File: config.mk
export PLATFORM = ihp-sg13g2
export DESIGN_NAME = dm_load_store_unit
export DESIGN_NICKNAME = d
export VERILOG_FILES = /design/src/rtl/dm_load_store_unit.sv
export SDC_FILE = /design/constraint.sdc
export NUM_CORES = 1
export LEC_CHECK = 0
export BUFFER_PORTS_ARGS = -buffer_cell sg13g2_buf_4
export CORE_MARGIN = 22
export CORE_UTILIZATION = 60
export DETAILED_ROUTE_END_ITERATION = 8
export PLACE_DENSITY = 0.87
export SYNTH_ARGS = -nofsm -noshare
export SYNTH_HDL_FRONTEND = slang
export SYNTH_SLANG_ARGS = --single-unit
File: constraint.sdc
create_clock -name clock -period 3.4 [get_ports clock]
set_input_delay 0.34 -clock clock [delete_from_list [all_inputs] [get_ports clock]]
set_output_delay 0.34 -clock clock [all_outputs]
set_load 0.01 [all_outputs]
File: src/rtl/dm_load_store_unit.sv
// Load/store unit between the EX-stage ALU and an 8 x 64-bit synchronous-read data memory.
// One request at a time: alignment check, read-modify-write for narrow stores, load extension.
module dm_load_store_unit #(
    parameter int unsigned ADDR_W = 6,
    parameter int unsigned DATA_W = 64
) (
    input  logic              clock,
    input  logic              reset_n,
    input  logic              req_valid,
    output logic              req_ready,
    input  logic              req_we,
    input  logic [2:0]        req_funct3,
    input  logic [ADDR_W-1:0] req_addr,
    input  logic [DATA_W-1:0] req_wdata,
    output logic              rsp_valid,
    input  logic              rsp_ready,
    output logic [DATA_W-1:0] rsp_rdata,
    output logic              rsp_err,
    output logic              mem_w,
    output logic [2:0]        mem_addr,
    output logic [DATA_W-1:0] mem_din,
    input  logic [DATA_W-1:0] mem_dout
);

    typedef enum logic [2:0] {StIdle, StRd, StCap, StWr, StResp} state_e;

    state_e              state_q, state_d;
    logic [ADDR_W-1:0]   addr_q, addr_d;
    logic [2:0]          f3_q, f3_d;
    logic                we_q, we_d;
    logic [DATA_W-1:0]   din_q, din_d;
    logic [DATA_W-1:0]   rdata_q, rdata_d;
    logic                err_q, err_d;

    logic                req_misaligned;
    logic                req_illegal;
    logic [5:0]          shamt;
    logic [DATA_W-1:0]   shifted;
    logic [DATA_W-1:0]   load_ext;
    logic [DATA_W-1:0]   size_mask;
    logic [DATA_W-1:0]   lane_mask;
    logic [DATA_W-1:0]   merged;

    always_comb begin
        unique case (req_funct3[1:0])
            2'd1:    req_misaligned = req_addr[0];
            2'd2:    req_misaligned = |req_addr[1:0];
            2'd3:    req_misaligned = |req_addr[2:0];
            default: req_misaligned = 1'b0;
        endcase
        req_illegal = req_we ? req_funct3[2] : (req_funct3 == 3'b111);
    end

    // Lane extraction and lane merge both work on the doubleword shifted by the byte offset.
    always_comb begin
        shamt   = {addr_q[2:0], 3'b000};
        shifted = mem_dout >> shamt;
        case (f3_q)
            3'b000:  load_ext = {{(DATA_W-8){shifted[7]}}, shifted[7:0]};
            3'b001:  load_ext = {{(DATA_W-16){shifted[15]}}, shifted[15:0]};
            3'b010:  load_ext = {{(DATA_W-32){shifted[31]}}, shifted[31:0]};
            3'b100:  load_ext = {{(DATA_W-8){1'b0}}, shifted[7:0]};
            3'b101:  load_ext = {{(DATA_W-16){1'b0}}, shifted[15:0]};
            3'b110:  load_ext = {{(DATA_W-32){1'b0}}, shifted[31:0]};
            default: load_ext = shifted;
        endcase
        unique case (f3_q[1:0])
            2'd0:    size_mask = {{(DATA_W-8){1'b0}}, {8{1'b1}}};
            2'd1:    size_mask = {{(DATA_W-16){1'b0}}, {16{1'b1}}};
            2'd2:    size_mask = {{(DATA_W-32){1'b0}}, {32{1'b1}}};
            default: size_mask = {DATA_W{1'b1}};
        endcase
        lane_mask = size_mask << shamt;
        merged    = (mem_dout & ~lane_mask) | ((din_q << shamt) & lane_mask);
    end

    always_comb begin
        state_d = state_q;
        addr_d  = addr_q;
        f3_d    = f3_q;
        we_d    = we_q;
        din_d   = din_q;
        rdata_d = rdata_q;
        err_d   = err_q;
        case (state_q)
            StIdle: begin
                if (req_valid) begin
                    addr_d  = req_addr;
                    f3_d    = req_funct3;
                    we_d    = req_we;
                    rdata_d = '0;
                    err_d   = req_misaligned | req_illegal;
                    if (req_we) begin
                        din_d = req_wdata;
                    end
                    if (req_misaligned | req_illegal) begin
                        state_d = StResp;
                    end else if (req_we && (req_funct3[1:0] == 2'd3)) begin
                        state_d = StWr;
                    end else begin
                        state_d = StRd;
                    end
                end
            end
            StRd:  state_d = StCap;
            StCap: begin
                if (we_q) begin
                    din_d   = merged;
                    state_d = StWr;
                end else begin
                    rdata_d = load_ext;
                    state_d = StResp;
                end
            end
            StWr:  state_d = StResp;
            StResp: begin
                if (rsp_ready) begin
                    state_d = StIdle;
                end
            end
            default: state_d = StIdle;
        endcase
    end

    always_ff @(posedge clock) begin
        if (!reset_n) begin
            state_q <= StIdle;
            addr_q  <= '0;
            f3_q    <= '0;
            we_q    <= 1'b0;
            din_q   <= '0;
            rdata_q <= '0;
            err_q   <= 1'b0;
        end else begin
            state_q <= state_d;
            addr_q  <= addr_d;
            f3_q    <= f3_d;
            we_q    <= we_d;
            din_q   <= din_d;
            rdata_q <= rdata_d;
            err_q   <= err_d;
        end
    end

    assign req_ready = (state_q == StIdle);
    assign rsp_valid = (state_q == StResp);
    assign rsp_rdata = rdata_q;
    assign rsp_err   = err_q;
    assign mem_w     = (state_q == StWr);
    assign mem_addr  = addr_q[5:3];
    assign mem_din   = din_q;

endmodule

# Word level (Yosys, flattened, before mapping)
# Index checks and enable logic that the tools add are counted.
dict set report op_classes {
  muxes 17
  n_bitwise 5
  n_reduce_logical 11
  n_shift 3
  eq_ne 20
}
# operator count
set op_table {}
lappend op_table {{$pmux 64 s6} 1}
lappend op_table {{$mux 64} 5}
lappend op_table {{$pmux 64 s2} 2}
lappend op_table {{$pmux 64 s3} 1}
lappend op_table {{$and 64x64->64} 2}
lappend op_table {{$shl 64x6->64} 2}
lappend op_table {{$not 64->64} 1}
lappend op_table {{$or 64x64->64} 1}
lappend op_table {{$shr 64x6->64} 1}
lappend op_table {{$eq 3x3->1 const B} 5}
lappend op_table {{$pmux 3 s5} 1}
lappend op_table {{$mux 3} 4}
lappend op_table {{$eq 3x2->1 const B} 3}
lappend op_table {{$eq 2x2->1 const B} 3}
lappend op_table {{$eq 3x1->1 const B} 2}
lappend op_table {{$logic_not 3->1} 2}
lappend op_table {{$ne 2x2->1 const B} 3}
lappend op_table {{$eq 2x1->1 const B} 2}
lappend op_table {{$ne 2x1->1 const B} 2}
lappend op_table {{$reduce_and 2->1} 2}
lappend op_table {{$reduce_and 4->1} 1}
lappend op_table {{$pmux 1 s3} 1}
lappend op_table {{$reduce_and 3->1} 1}
lappend op_table {{$reduce_or 3->1} 1}
lappend op_table {{other kinds (7)} 7}
dict set report totals {
  elab_cells 63
  out_inout_bits 135
  register_bits 142
  inputBits 142
}

# Depth between registers and ports, before layout
# Gate-level depths: netlist of run 1.
dict set report logic_depth {
  depth_word 8
  ltp_mapped 10
  depth_no_buf 6
}

# Worst setup path before layout of run 1
# Ideal clock, no wire load.
dict set report synth_timing {
  kind {in2reg}
  from {input port mem_dout[55]}
  to {register rdata_q[54] (netlist: rsp_rdata[54])}
  required_time_ns 3.262
  setup_ns 0.138
  path_stages 8
  setup_slack_ns 1.896
  arrival_time_ns 1.366
  n_path_buf 2
  path_cell_list {buf_1 and3_1 a21o_1 a221oi_1 o21ai_1 a21oi_2 buf_8 a221oi_1}
}
dict set report synth_via {
  elab_chain_cells 4
}
# item line_no
set synth_lines {}
lappend synth_lines {{start, declared} 22} ;# input logic [DATA_W-1:0] mem_dout
lappend synth_lines {{$shr 64x6->64} 57} ;# shifted = mem_dout >> shamt;
lappend synth_lines {{$pmux 64 s6} 58} ;# case (f3_q)
lappend synth_lines {{$mux 64} 107} ;# if (we_q) begin
lappend synth_lines {{$pmux 64 s2} 85} ;# case (state_q)
lappend synth_lines {{end signal, assigned} 140} ;# rdata_q <= rdata_d;
lappend synth_lines {{end, declared} 32} ;# logic [DATA_W-1:0] rdata_q, rdata_d;
# No other way between the ends. The select of a mux whose other input is x is not followed.
# A chain may end at the register's enable or synchronous reset.

# Final worst setup path of run 1
dict set report layout_timing {
  from {register addr_q[0]}
  to {register din_q[42] (netlist: mem_din[42])}
}
dict set report layout_via {
  elab_chain_cells 6
  word_cells_on_any_way 8
  classes_between {shift (2); mux (2); bitwise (4)}
}
# item line_no
set layout_lines {}
lappend layout_lines {{start, declared} 28} ;# logic [ADDR_W-1:0] addr_q, addr_d;
lappend layout_lines {{start signal, assigned} 136} ;# addr_q <= addr_d;
lappend layout_lines {{$shl 64x6->64} 73} ;# lane_mask = size_mask << shamt;
lappend layout_lines {{$not 64->64} 74} ;# merged = (mem_dout & ~lane_mask) | ((din_q << shamt) & lane_mask);
lappend layout_lines {{$and 64x64->64} 74}
lappend layout_lines {{$or 64x64->64 *} 74}
lappend layout_lines {{$mux 64 *} 107}
lappend layout_lines {{$pmux 64 s2 *} 85}
lappend layout_lines {{end signal, assigned} 139} ;# din_q <= din_d;
lappend layout_lines {{end, declared} 31} ;# logic [DATA_W-1:0] din_q, din_d;
# Mark *: on every way between the ends. The rest lies on a longest branch, timed or not. The select of a mux whose other input is x is not followed.

==> impl_metrics.json, run 1 <==
{
  "setup_viol": 0,
  "gp_congestion": 0.651,
  "wire_per_inst_um": 36.9,
  "synthFlopType": "dfrbpq_1",
  "clkSinkCount": 142,
  "power_density_mw_per_mm2": 247,
  "drive_gt1_frac": 0.178,
  "num_vias": 13300,
  "critPathKind": "flop to flop",
  "path_max_fanout": 8,
  "io_buffers": 276,
  "hold_buffers": 0,
  "insertion_delay_ns": 0.38,
  "area_growth_pct": 32.8,
  "total_power_uw": 6560,
  "drc": 0,
  "syn_inst": 1358,
  "status": "complete, but fails checks",
  "n_antenna_cell": 0,
  "grt_max_degree": 17,
  "reg2reg_depth": 13,
  "cts_resized": 0,
  "slowest_delay_ns": 0.24,
  "ys_warn_count": 1,
  "violations": "fanout limit",
  "hold_viol_final": 0,
  "nNetsFinal": 1982,
  "routed_wirelength_um": 68400,
  "ys_seq_area_frac": 0.348,
  "grt_pass1_vias": 12500,
  "holdPathStages": 3,
  "clock.fmax_mhz": 423,
  "path_cells": "buf_1 > buf_1 > buf_1 > buf_1 > buf_1 > buf_1 > buf_1 > nand2b_1 > o21ai_1 > a22oi_1 > a221oi_1 > o21ai_1 > and2_1",
  "maxCapViolCount": 0,
  "synth_top_area_cell": "dfrbpq_1",
  "rows": 48,
  "clock_path_buffers": 3,
  "hp-class": "input pin to flop",
  "synth-seq-cells": 142,
  "final_core_util": 0.804,
  "antenna_found_initial": 0,
  "fin_worst_skew_ns": 0.0112,
  "synth_commonest_cells": "171 x o21ai_1, 157 x mux2_1, 142 x dfrbpq_1",
  "ant_nets": 0,
  "htree_num_levels": 5,
  "hpwl_um": 54500,
  "dr.pass1.iters": 5,
  "cts_buffers": 49,
  "drt-initial-drc-count": 1628,
  "clk_pin_slew_worst_paths_ns": 0.03,
  "crit_path_end_kind": "flop",
  "slew_violations": 0,
  "synth_most_common_cell": "o21ai_1",
  "grt_usage": 0.175,
  "synth_cell_types": 29,
  "clk_root_buffer_cell": "buf_8",
  "post-route-period-util": 0.696,
  "finalNonFillerCells": 1852,
  "rsz0062_at_grt": "no",
  "core_mm2": 0.0330,
  "tightest_slew_ns": 0.880,
  "cpMaxStageDelayCell": "dfrbpq_1",
  "tns_ns": 0,
  "ir_drop_v": 0.00545,
  "cts_setup_buffers": 0,
  "relSlewSlack": 0.649,
  "start_kind": "flop",
  "die_x_um": 226,
  "die_h_um": 226,
  "tap_cells": 0,
  "initial_core_util": 0.605,
  "drv_fanout": 1,
  "yosys-top-cells-area": "dfrbpq_1 35%, mux2_1 14%, o21ai_1 7.8%, a21oi_1 5.4%, a221oi_1 5.4%",
  "synth.avg_cell_area_um2": 14.7,
  "ios": 277,
  "leakagePower_uw": 0.627,
  "required_ns": 3.67,
  "grt_pass1_wl_um": 99400,
  "cts_tree": "done",
  "vias_per_cell": 7.19,
  "die-area_mm2": 0.0513,
  "arrival_ns": 2.63,
  "placed_cells": 1789,
  "grt_remaining_overflow": 0,
  "syn_area_mm2": 0.0200,
  "path_common_cell": "buf_1",
  "min_period_ns": 2.37,
  "synth_top_area_share": 0.348
}
[power by group]
| group | total, µW | internal (µW) | switching [µW] |
|---|---|---|---|
| clock | 2070 | 1410 | 662 |
| combinational | 1810 | 793 | 1020 |
| sequential | 2680 | 2510 | 163 |
| total | 6560 | 4710 | 1840 |
[routing by layer]
layer,part of all wire,vias up,wire length (µm),track usage
Metal1,-,5906,-,-
Metal2,0.44,6095,29800,0.426
Metal4,0.14,59,9370,0.0352
Metal3,0.42,1250,28500,0.258
Metal5,0.010,-,705,0.00143
[stage by stage]
step / cell area [µm²] / setup WS, ns / hold WS, ns
global route: 26500 / 0.925 / 0.117
CTS: 26500 / 1.15 / 0.110
floorplan: 21000 / 1.90 / 0.276
finish: 26500 / 1.03 / 0.142
detailed placement: 24900 / 1.18 / 0.293
global placement: 24900 / 1.28 / 0.280
[path summary, 6_finish.rpt]
path	startpoint	end	slack, ns
min reg2reg	rsp_rdata[0]	rsp_rdata[0]	0.30
max	addr_q[0]	mem_din[42]	1.03
min	req_addr[3]	addr_q[3]	0.14
max reg2reg	addr_q[0]	mem_din[42]	1.03
[cells in the final DEF (no fill, tap or decap), types with 2 or more instances in the layout]
master	synthesis	routed
buf_4	6	276
buf_1	111	173
o21ai_1	171	171
mux2_1	157	157
dfrbpq_1	142	142
tiehi	1	142
nand2_1	121	121
a21oi_1	120	120
a22oi_1	74	74
a221oi_1	74	74
nor2_1	61	61
and2_1	49	49
nand3_1	49	49
inv_1	22	36
nor3_1	35	35
buf_8	3	33
nand2b_1	31	31
nor2b_1	25	25
or2_1	22	22
mux4_1	16	16
buf_16	0	16
a21o_1	14	14
nand3b_1	4	4
or3_1	3	3
and3_1	3	3
nor2_2	2	2
[final cells by class]
type / count / area [µm²]
clock buffers: 49 / 1500
flip-flops and latches: 142 / 6960
clock inverters: 14 / 76.2
tie cells: 142 / 1030
repair buffers: 449 / 5260
inverters: 22 / 120
fillers: 1323 / 6480
multi-input cells: 1034 / 11600
[kinds of logic (layout without fill, tap and decap cells)]
logic type,after synthesis,count (layout),share of synthesized area
multiplexers,173,173,0.173
flip-flops,142,142,0.348
other,1,142,0.000363
AND/OR/NAND/NOR,407,407,0.171
buffers and inverters,181,534,0.0719
AO/OA/AOI/OAI,454,454,0.236
[registers in the layout, indices dropped and copies added, names as in the netlist]
| register | count |
|---|---|
| rsp_err | 1 |
| addr_q | 6 |
| f3_q | 3 |
| state_q | 3 |
| mem_din | 64 |
| rsp_rdata | 64 |
| we_q | 1 |
[critical path, delay by kind of cell (launching register included)]
family / cells / cell delay (ns)
flops: 1 / 0.24
compound gates: 4 / 0.40
buf+inv: 7 / 1.42
simple gates: 2 / 0.17
Note: power is estimated with default switching activity, not from simulation.
==> run 2, diff against run 1 <==
- ABC_AREA: not set -> 1
- CORE_UTILIZATION: 60 -> 51
- PLACE_DENSITY: 0.87 -> 0.79
- clock period: 3.4 -> 1.9 ns (I/O delays scaled with it)
==> run 2 against run 1 <==
Compared with the run above: the run still ends with fanout limit unresolved; setup slack worse by 0.97 ns; synthesized area decreased by 5.3%; cell count grew 12%; core utilization fell by 9.8 points; global-route usage shrank 1.8 points; final area decreased by 3.2%; critical path depth fell by 4; die area up 9.1%; total power increased to 2.6 times the previous value; non-clock buffer count grew 30; critical endpoint is now mem_din[41]; largest power group is now combinational cells; highest routed layer unchanged.
==> impl_metrics.json, run 2 <==
{
  "place_ws_ns": 0.195,
  "routed_wirelength_um": 67200,
  "area_growth_pct": 35.7,
  "drv_fanout": 1,
  "hpwl_um": 56500,
  "ir_drop_v": 0.0315,
  "required_ns": 2.14,
  "synth-seq-cells": 142,
  "status": "complete, but fails checks",
  "relSlewSlack": 0.819,
  "drive_gt1_frac": 0.178,
  "syn_inst": 1523,
  "final_common_cell": "nand2_1",
  "ys_warn_count": 1,
  "gp_congestion": 0.696,
  "initial_core_util": 0.520,
  "insertion_delay_ns": 0.38,
  "cts_setup_buffers": 0,
  "crit_path_end_kind": "flop",
  "io_buffers": 276,
  "tightest_slew_ns": 0.455,
  "leakagePower_uw": 0.847,
  "grt_max_degree": 17,
  "synth.avg_cell_area_um2": 12.4,
  "setup_ws_ns": 0.0608,
  "synth_top_area_share": 0.368,
  "hold_viol_final": 0,
  "multiInputGateArea_mm2": 0.00989,
  "grt_pass1_wl_um": 97000,
  "antenna_found_initial": 0,
  "reg2reg_to": "mem_din[41]",
  "clkSinkCount": 142,
  "clock.fmax_mhz": 544,
  "fin_worst_skew_ns": 0.0113,
  "maxCapViolCount": 0,
  "ios": 277,
  "crit_start": "addr_q[0]",
  "final_cell_mix": "294 x nand2_1, 277 x buf_4, 273 x a21oi_1, 237 x o21ai_1, 185 x buf_1",
  "hp-class": "input pin to flop",
  "ant_nets": 0,
  "drt-initial-drc-count": 1331,
  "die-area_mm2": 0.0560,
  "vias_per_cell": 6.45,
  "min_period_ns": 1.84,
  "path_max_fanout": 8,
  "holdCritStartpoint": "rsp_ready",
  "yosys-top-cells-area": "dfrbpq_1 37%, a21oi_1 13%, o21ai_1 11%, nand2_1 11%, nand3_1 4.1%",
  "synth_commonest_cells": "294 x nand2_1, 273 x a21oi_1, 237 x o21ai_1",
  "die_x_um": 237,
  "endpoint": "mem_din[41]",
  "rsz0062_at_grt": "no",
  "grt_pass1_vias": 12800,
  "post-route-period-util": 0.968,
  "synth_most_common_cell": "nand2_1",
  "clk_pin_slew_worst_paths_ns": 0.03,
  "synth_cell_types": 31,
  "grt_usage": 0.157,
  "setup_viol": 0,
  "num_vias": 13400,
  "rr_startpoint": "addr_q[0]",
  "cts_buffers": 49,
  "core_mm2": 0.0364,
  "placed_cells": 2005,
  "ys_seq_area_frac": 0.368,
  "syn_area_mm2": 0.0189,
  "power_density_mw_per_mm2": 668,
  "arrival_ns": 2.08,
  "htree_num_levels": 5,
  "die_h_um": 237,
  "tns_ns": 0,
  "n_antenna_cell": 0,
  "synthFlopType": "dfrbpq_1",
  "nFillCells": 1818,
  "ff2ff_setup_slack_ns": 0.06,
  "slew_violations": 0,
  "nNetsFinal": 2203,
  "drc": 0,
  "finalNonFillerCells": 2073,
  "cts_tree": "done",
  "synth_top_area_cell": "dfrbpq_1",
  "rows": 50,
  "wire_per_inst_um": 32.4,
  "tap_cells": 0,
  "critPathKind": "flop to flop",
  "start_kind": "flop",
  "seq_area_mm2": 0.00696,
  "grt_remaining_overflow": 0,
  "dr.pass1.iters": 5,
  "violations": "fanout limit",
  "clk_root_buffer_cell": "buf_8",
  "clock_path_buffers": 3,
  "reg2reg_depth": 9
}
## run 2: per-layer routing
layer	vias to the layer above	wire (µm)	track usage
Metal2	6005	28600	0.360
Metal3	1013	30700	0.260
Metal4	128	6560	0.0143
Metal1	6223	-	-
Metal5	-	1370	0.00456
## run 2: power breakdown
group / internal, µW / switching (µW)
sequential: 5110 / 489
combinational: 2750 / 5120
clock: 2520 / 1170
## run 2: final cells by class
class	count	share of cell area
repair buffers	479	0.217
tie cells	142	0.0401
clock buffers	49	0.0586
multi-input cells	1136	0.385
clock inverters	14	0.00297
flip-flops and latches	142	0.271
inverters	111	0.0254
## run 2: worst min-delay path by stage
| stage | endpoint | slack, ns | cells after the start |
|---|---|---|---|
| 2_1_floorplan | addr_q[3] | 0.29 | 2 |
| 3_3_place_gp | rsp_rdata[44] | 0.30 | 2 |
| 3_5_place_dp | rsp_rdata[33] | 0.30 | 2 |
| 4_1_cts | state_q[2] | 0.006 | 4 |
| 5_1_grt | state_q[2] | 0.005 | 4 |
| 6_report | state_q[2] | 0.03 | 4 |
## run 2: cell families after synthesis
family | after synthesis | share of synthesized area
flops | 142 | 0.368
buf+inv | 244 | 0.109
mux | 1 | 0.000959
simple gates | 557 | 0.235
compound gates | 578 | 0.287
other cells | 1 | 0.000384
## run 2: critical path: stages (launching register included)
cell,delay (ns)
dfrbpq_1,0.23
buf_1,0.18
buf_1,0.17
buf_1,0.15
buf_1,0.16
o21ai_1,0.29
nand2b_1,0.14
nand3_1,0.12
o21ai_1,0.17
a21oi_1,0.09
## run 2: repair_timing
item,CTS,global route
hold endpoints to repair,4,0
hold buffers,5,0
resized for setup,0,1
setup endpoints to repair,0,1
## run 2: stage by stage
step	total power (µW)	hold slack, ns	cell area [µm²]	utilization
after floorplan	10400	0.290	19900	-
after global placement	13000	0.296	24000	0.660
after detailed placement	13100	0.302	24000	0.660
after CTS	16900	0.00594	25700	0.706
after global routing	17900	0.00518	25700	0.706
final	17100	0.0288	25700	0.706
==> run 3, diff against run 2 <==
- CORE_UTILIZATION: 51 -> 60
- PLACE_DENSITY: 0.79 -> 0.88
- clock period: 1.9 -> 2.15 ns (I/O delays scaled with it)
==> run 3 against run 2 <==
Compared with the run above: the flow still finishes with violations (fanout limit); non-clock buffer count is 11 lower; global-route usage is 2.1 points higher; critical path type unchanged; cell count down 0.53%; critical endpoint is now mem_din[53]; setup slack improved by 0.15 ns; total power fell by 12%.
==> impl_metrics.json, run 3 (synthesized netlist as in run 2, its figures left out) <==
{
  "status": "complete, but fails checks",
  "violations": "fanout limit",
  "rsz0062_at_grt": "no",
  "reg2reg_to": "mem_din[53]",
  "grt_usage": 0.178,
  "nNetsFinal": 2192,
  "placed_cells": 1997,
  "cp.buffers_inverters": 3,
  "die_x_um": 222,
  "path_cells": "nor2_1 > inv_1 > nor3_1 > nand2b_2 > inv_2 > buf_1 > o21ai_1 > a21oi_1",
  "tap_cells": 0,
  "core_mm2": 0.0308,
  "hp-class": "input pin to flop",
  "wire_per_inst_um": 32.3,
  "final_core_util": 0.830,
  "start_kind": "flop",
  "p_sw_frac": 0.396,
  "clock.fmax_mhz": 515,
  "p_sw_uw": 5980,
  "gp_congestion": 0.701,
  "power.internal_uw": 9130,
  "total_power_uw": 15100,
  "final_cell_mix": "294 x nand2_1, 277 x buf_4, 273 x a21oi_1, 237 x o21ai_1, 185 x buf_1",
  "cp_top_family": "simple AND/OR/NAND/NOR gates",
  "combPwrFrac": 0.455,
  "n_antenna_cell": 0,
  "min_period_ns": 1.94,
  "ios": 277,
  "holdPathStages": 3,
  "relSlewSlack": 0.855,
  "grt_pass1_wl_um": 96600,
  "drt-initial-drc-count": 1337,
  "crit_path_end_kind": "flop",
  "maxCapViolCount": 0,
  "p_seq_frac": 0.329,
  "slew_violations": 0,
  "rr_startpoint": "addr_q[1]",
  "cts_buffers": 49,
  "clk_pin_slew_worst_paths_ns": 0.03,
  "antenna_found_initial": 0,
  "cts_tree": "done",
  "die-area_mm2": 0.0491,
  "grt_pass1_vias": 12900,
  "setup_viol": 0,
  "drc": 0,
  "final_common_cell": "nand2_1",
  "insertion_delay_ns": 0.38,
  "rows": 46,
  "fin_worst_skew_ns": 0.00890,
  "cpMaxStageDelayCell": "nor2_1",
  "initial_core_util": 0.614,
  "drive_gt1_frac": 0.175,
  "power_density_mw_per_mm2": 591,
  "num_vias": 13600,
  "clk_root_buffer_cell": "buf_8",
  "clock_path_buffers": 3,
  "critPathKind": "flop to flop",
  "ir_drop_v": 0.0186,
  "post-route-period-util": 0.904,
  "cts_resized": 0,
  "dr.pass1.iters": 7,
  "reg2reg_depth": 8,
  "required_ns": 2.39,
  "ff2ff_setup_slack_ns": 0.21,
  "setup_ws_ns": 0.207,
  "io_buffers": 276,
  "drv_fanout": 1,
  "leakagePower_uw": 0.528,
  "holdCritStartpoint": "req_addr[5]",
  "path_max_fanout": 8,
  "ant_nets": 0,
  "vias_per_cell": 6.62,
  "htree_num_levels": 5,
  "slowest_delay_ns": 0.35,
  "hold_viol_final": 0,
  "place_ws_ns": 0.369,
  "grt_remaining_overflow": 0,
  "tns_ns": 0,
  "routed_wirelength_um": 66600,
  "die_h_um": 222,
  "arrival_ns": 2.18,
  "finalNonFillerCells": 2062,
  "whs_endpoint": "addr_q[5]",
  "clkSinkCount": 142,
  "tightest_slew_ns": 0.363,
  "hpwl_um": 55000,
  "area_growth_pct": 35.2,
  "grt_max_degree": 17,
  "p_clk_frac": 0.215
}
-- run 3: cell types whose count changed in the layout (fill, tap and decap cells not counted) --
cell,delta
buf_8,+1
buf_2,-9
dlygate4sd3_1,-3
-- run 3: worst min-delay path, stage by stage --
cell and delay, ns:
buf_4 0.06, inv_1 0.03, a21oi_1 0.06
-- run 3: cell type report --
type	instances	area, µm²
timing repair buffer	468	5460
tie	142	1030
sequential	142	6960
inverter	111	653
clock buffer	49	1500
multi-input combinational	1136	9890
fill	1267	5230
clock inverter	14	76.2
-- run 3: stage by stage --
stage                     area (µm²)  hold WS [ns]
final                          25600        0.0330
after global routing           25600       0.00935
after CTS                      25600       0.00688
after detailed placement       24000         0.301
after global placement         24000         0.298
after floorplan                19900         0.297
-- run 3: how the worst max path moves through the flow --
| stage | to | depth (start not counted) | slack, ns | from |
|---|---|---|---|---|
| after floorplan | mem_din[50] | 12 | 0.97 | state_q[2] |
| after global placement | mem_din[40] | 10 | 0.47 | addr_q[0] |
| after detailed placement | mem_din[46] | 13 | 0.37 | addr_q[0] |
| after CTS | mem_din[53] | 10 | 0.27 | state_q[2] |
| after global routing | mem_din[53] | 10 | 0.14 | state_q[2] |
| final | mem_din[53] | 8 | 0.21 | addr_q[1] |
-- run 3: layer usage --
layer   part of all wire  track usage  vias up  wire length (µm)
Metal1                 -            -     6208                 -
Metal2              0.43        0.415     6139             28400
Metal3              0.44        0.279     1145             29100
Metal4              0.12       0.0268      154              7690
Metal5             0.021      0.00686        -              1420
-- run 3: timing repair --
action                     in CTS  in global routing
hold endpoints to repair        2                  0
setup endpoints to repair       0                  0
hold buffers                    2                  0
setup buffers                   0                  0
-- run 3: power groups by stage --
stage	combinational (µW)	sequential (µW)	clock, µW
after floorplan	4300	4890	0
after global placement	6390	4960	0
after detailed placement	6540	4980	0
after CTS	6640	4950	3240
after global routing	7380	5010	3380
final	6880	4980	3250
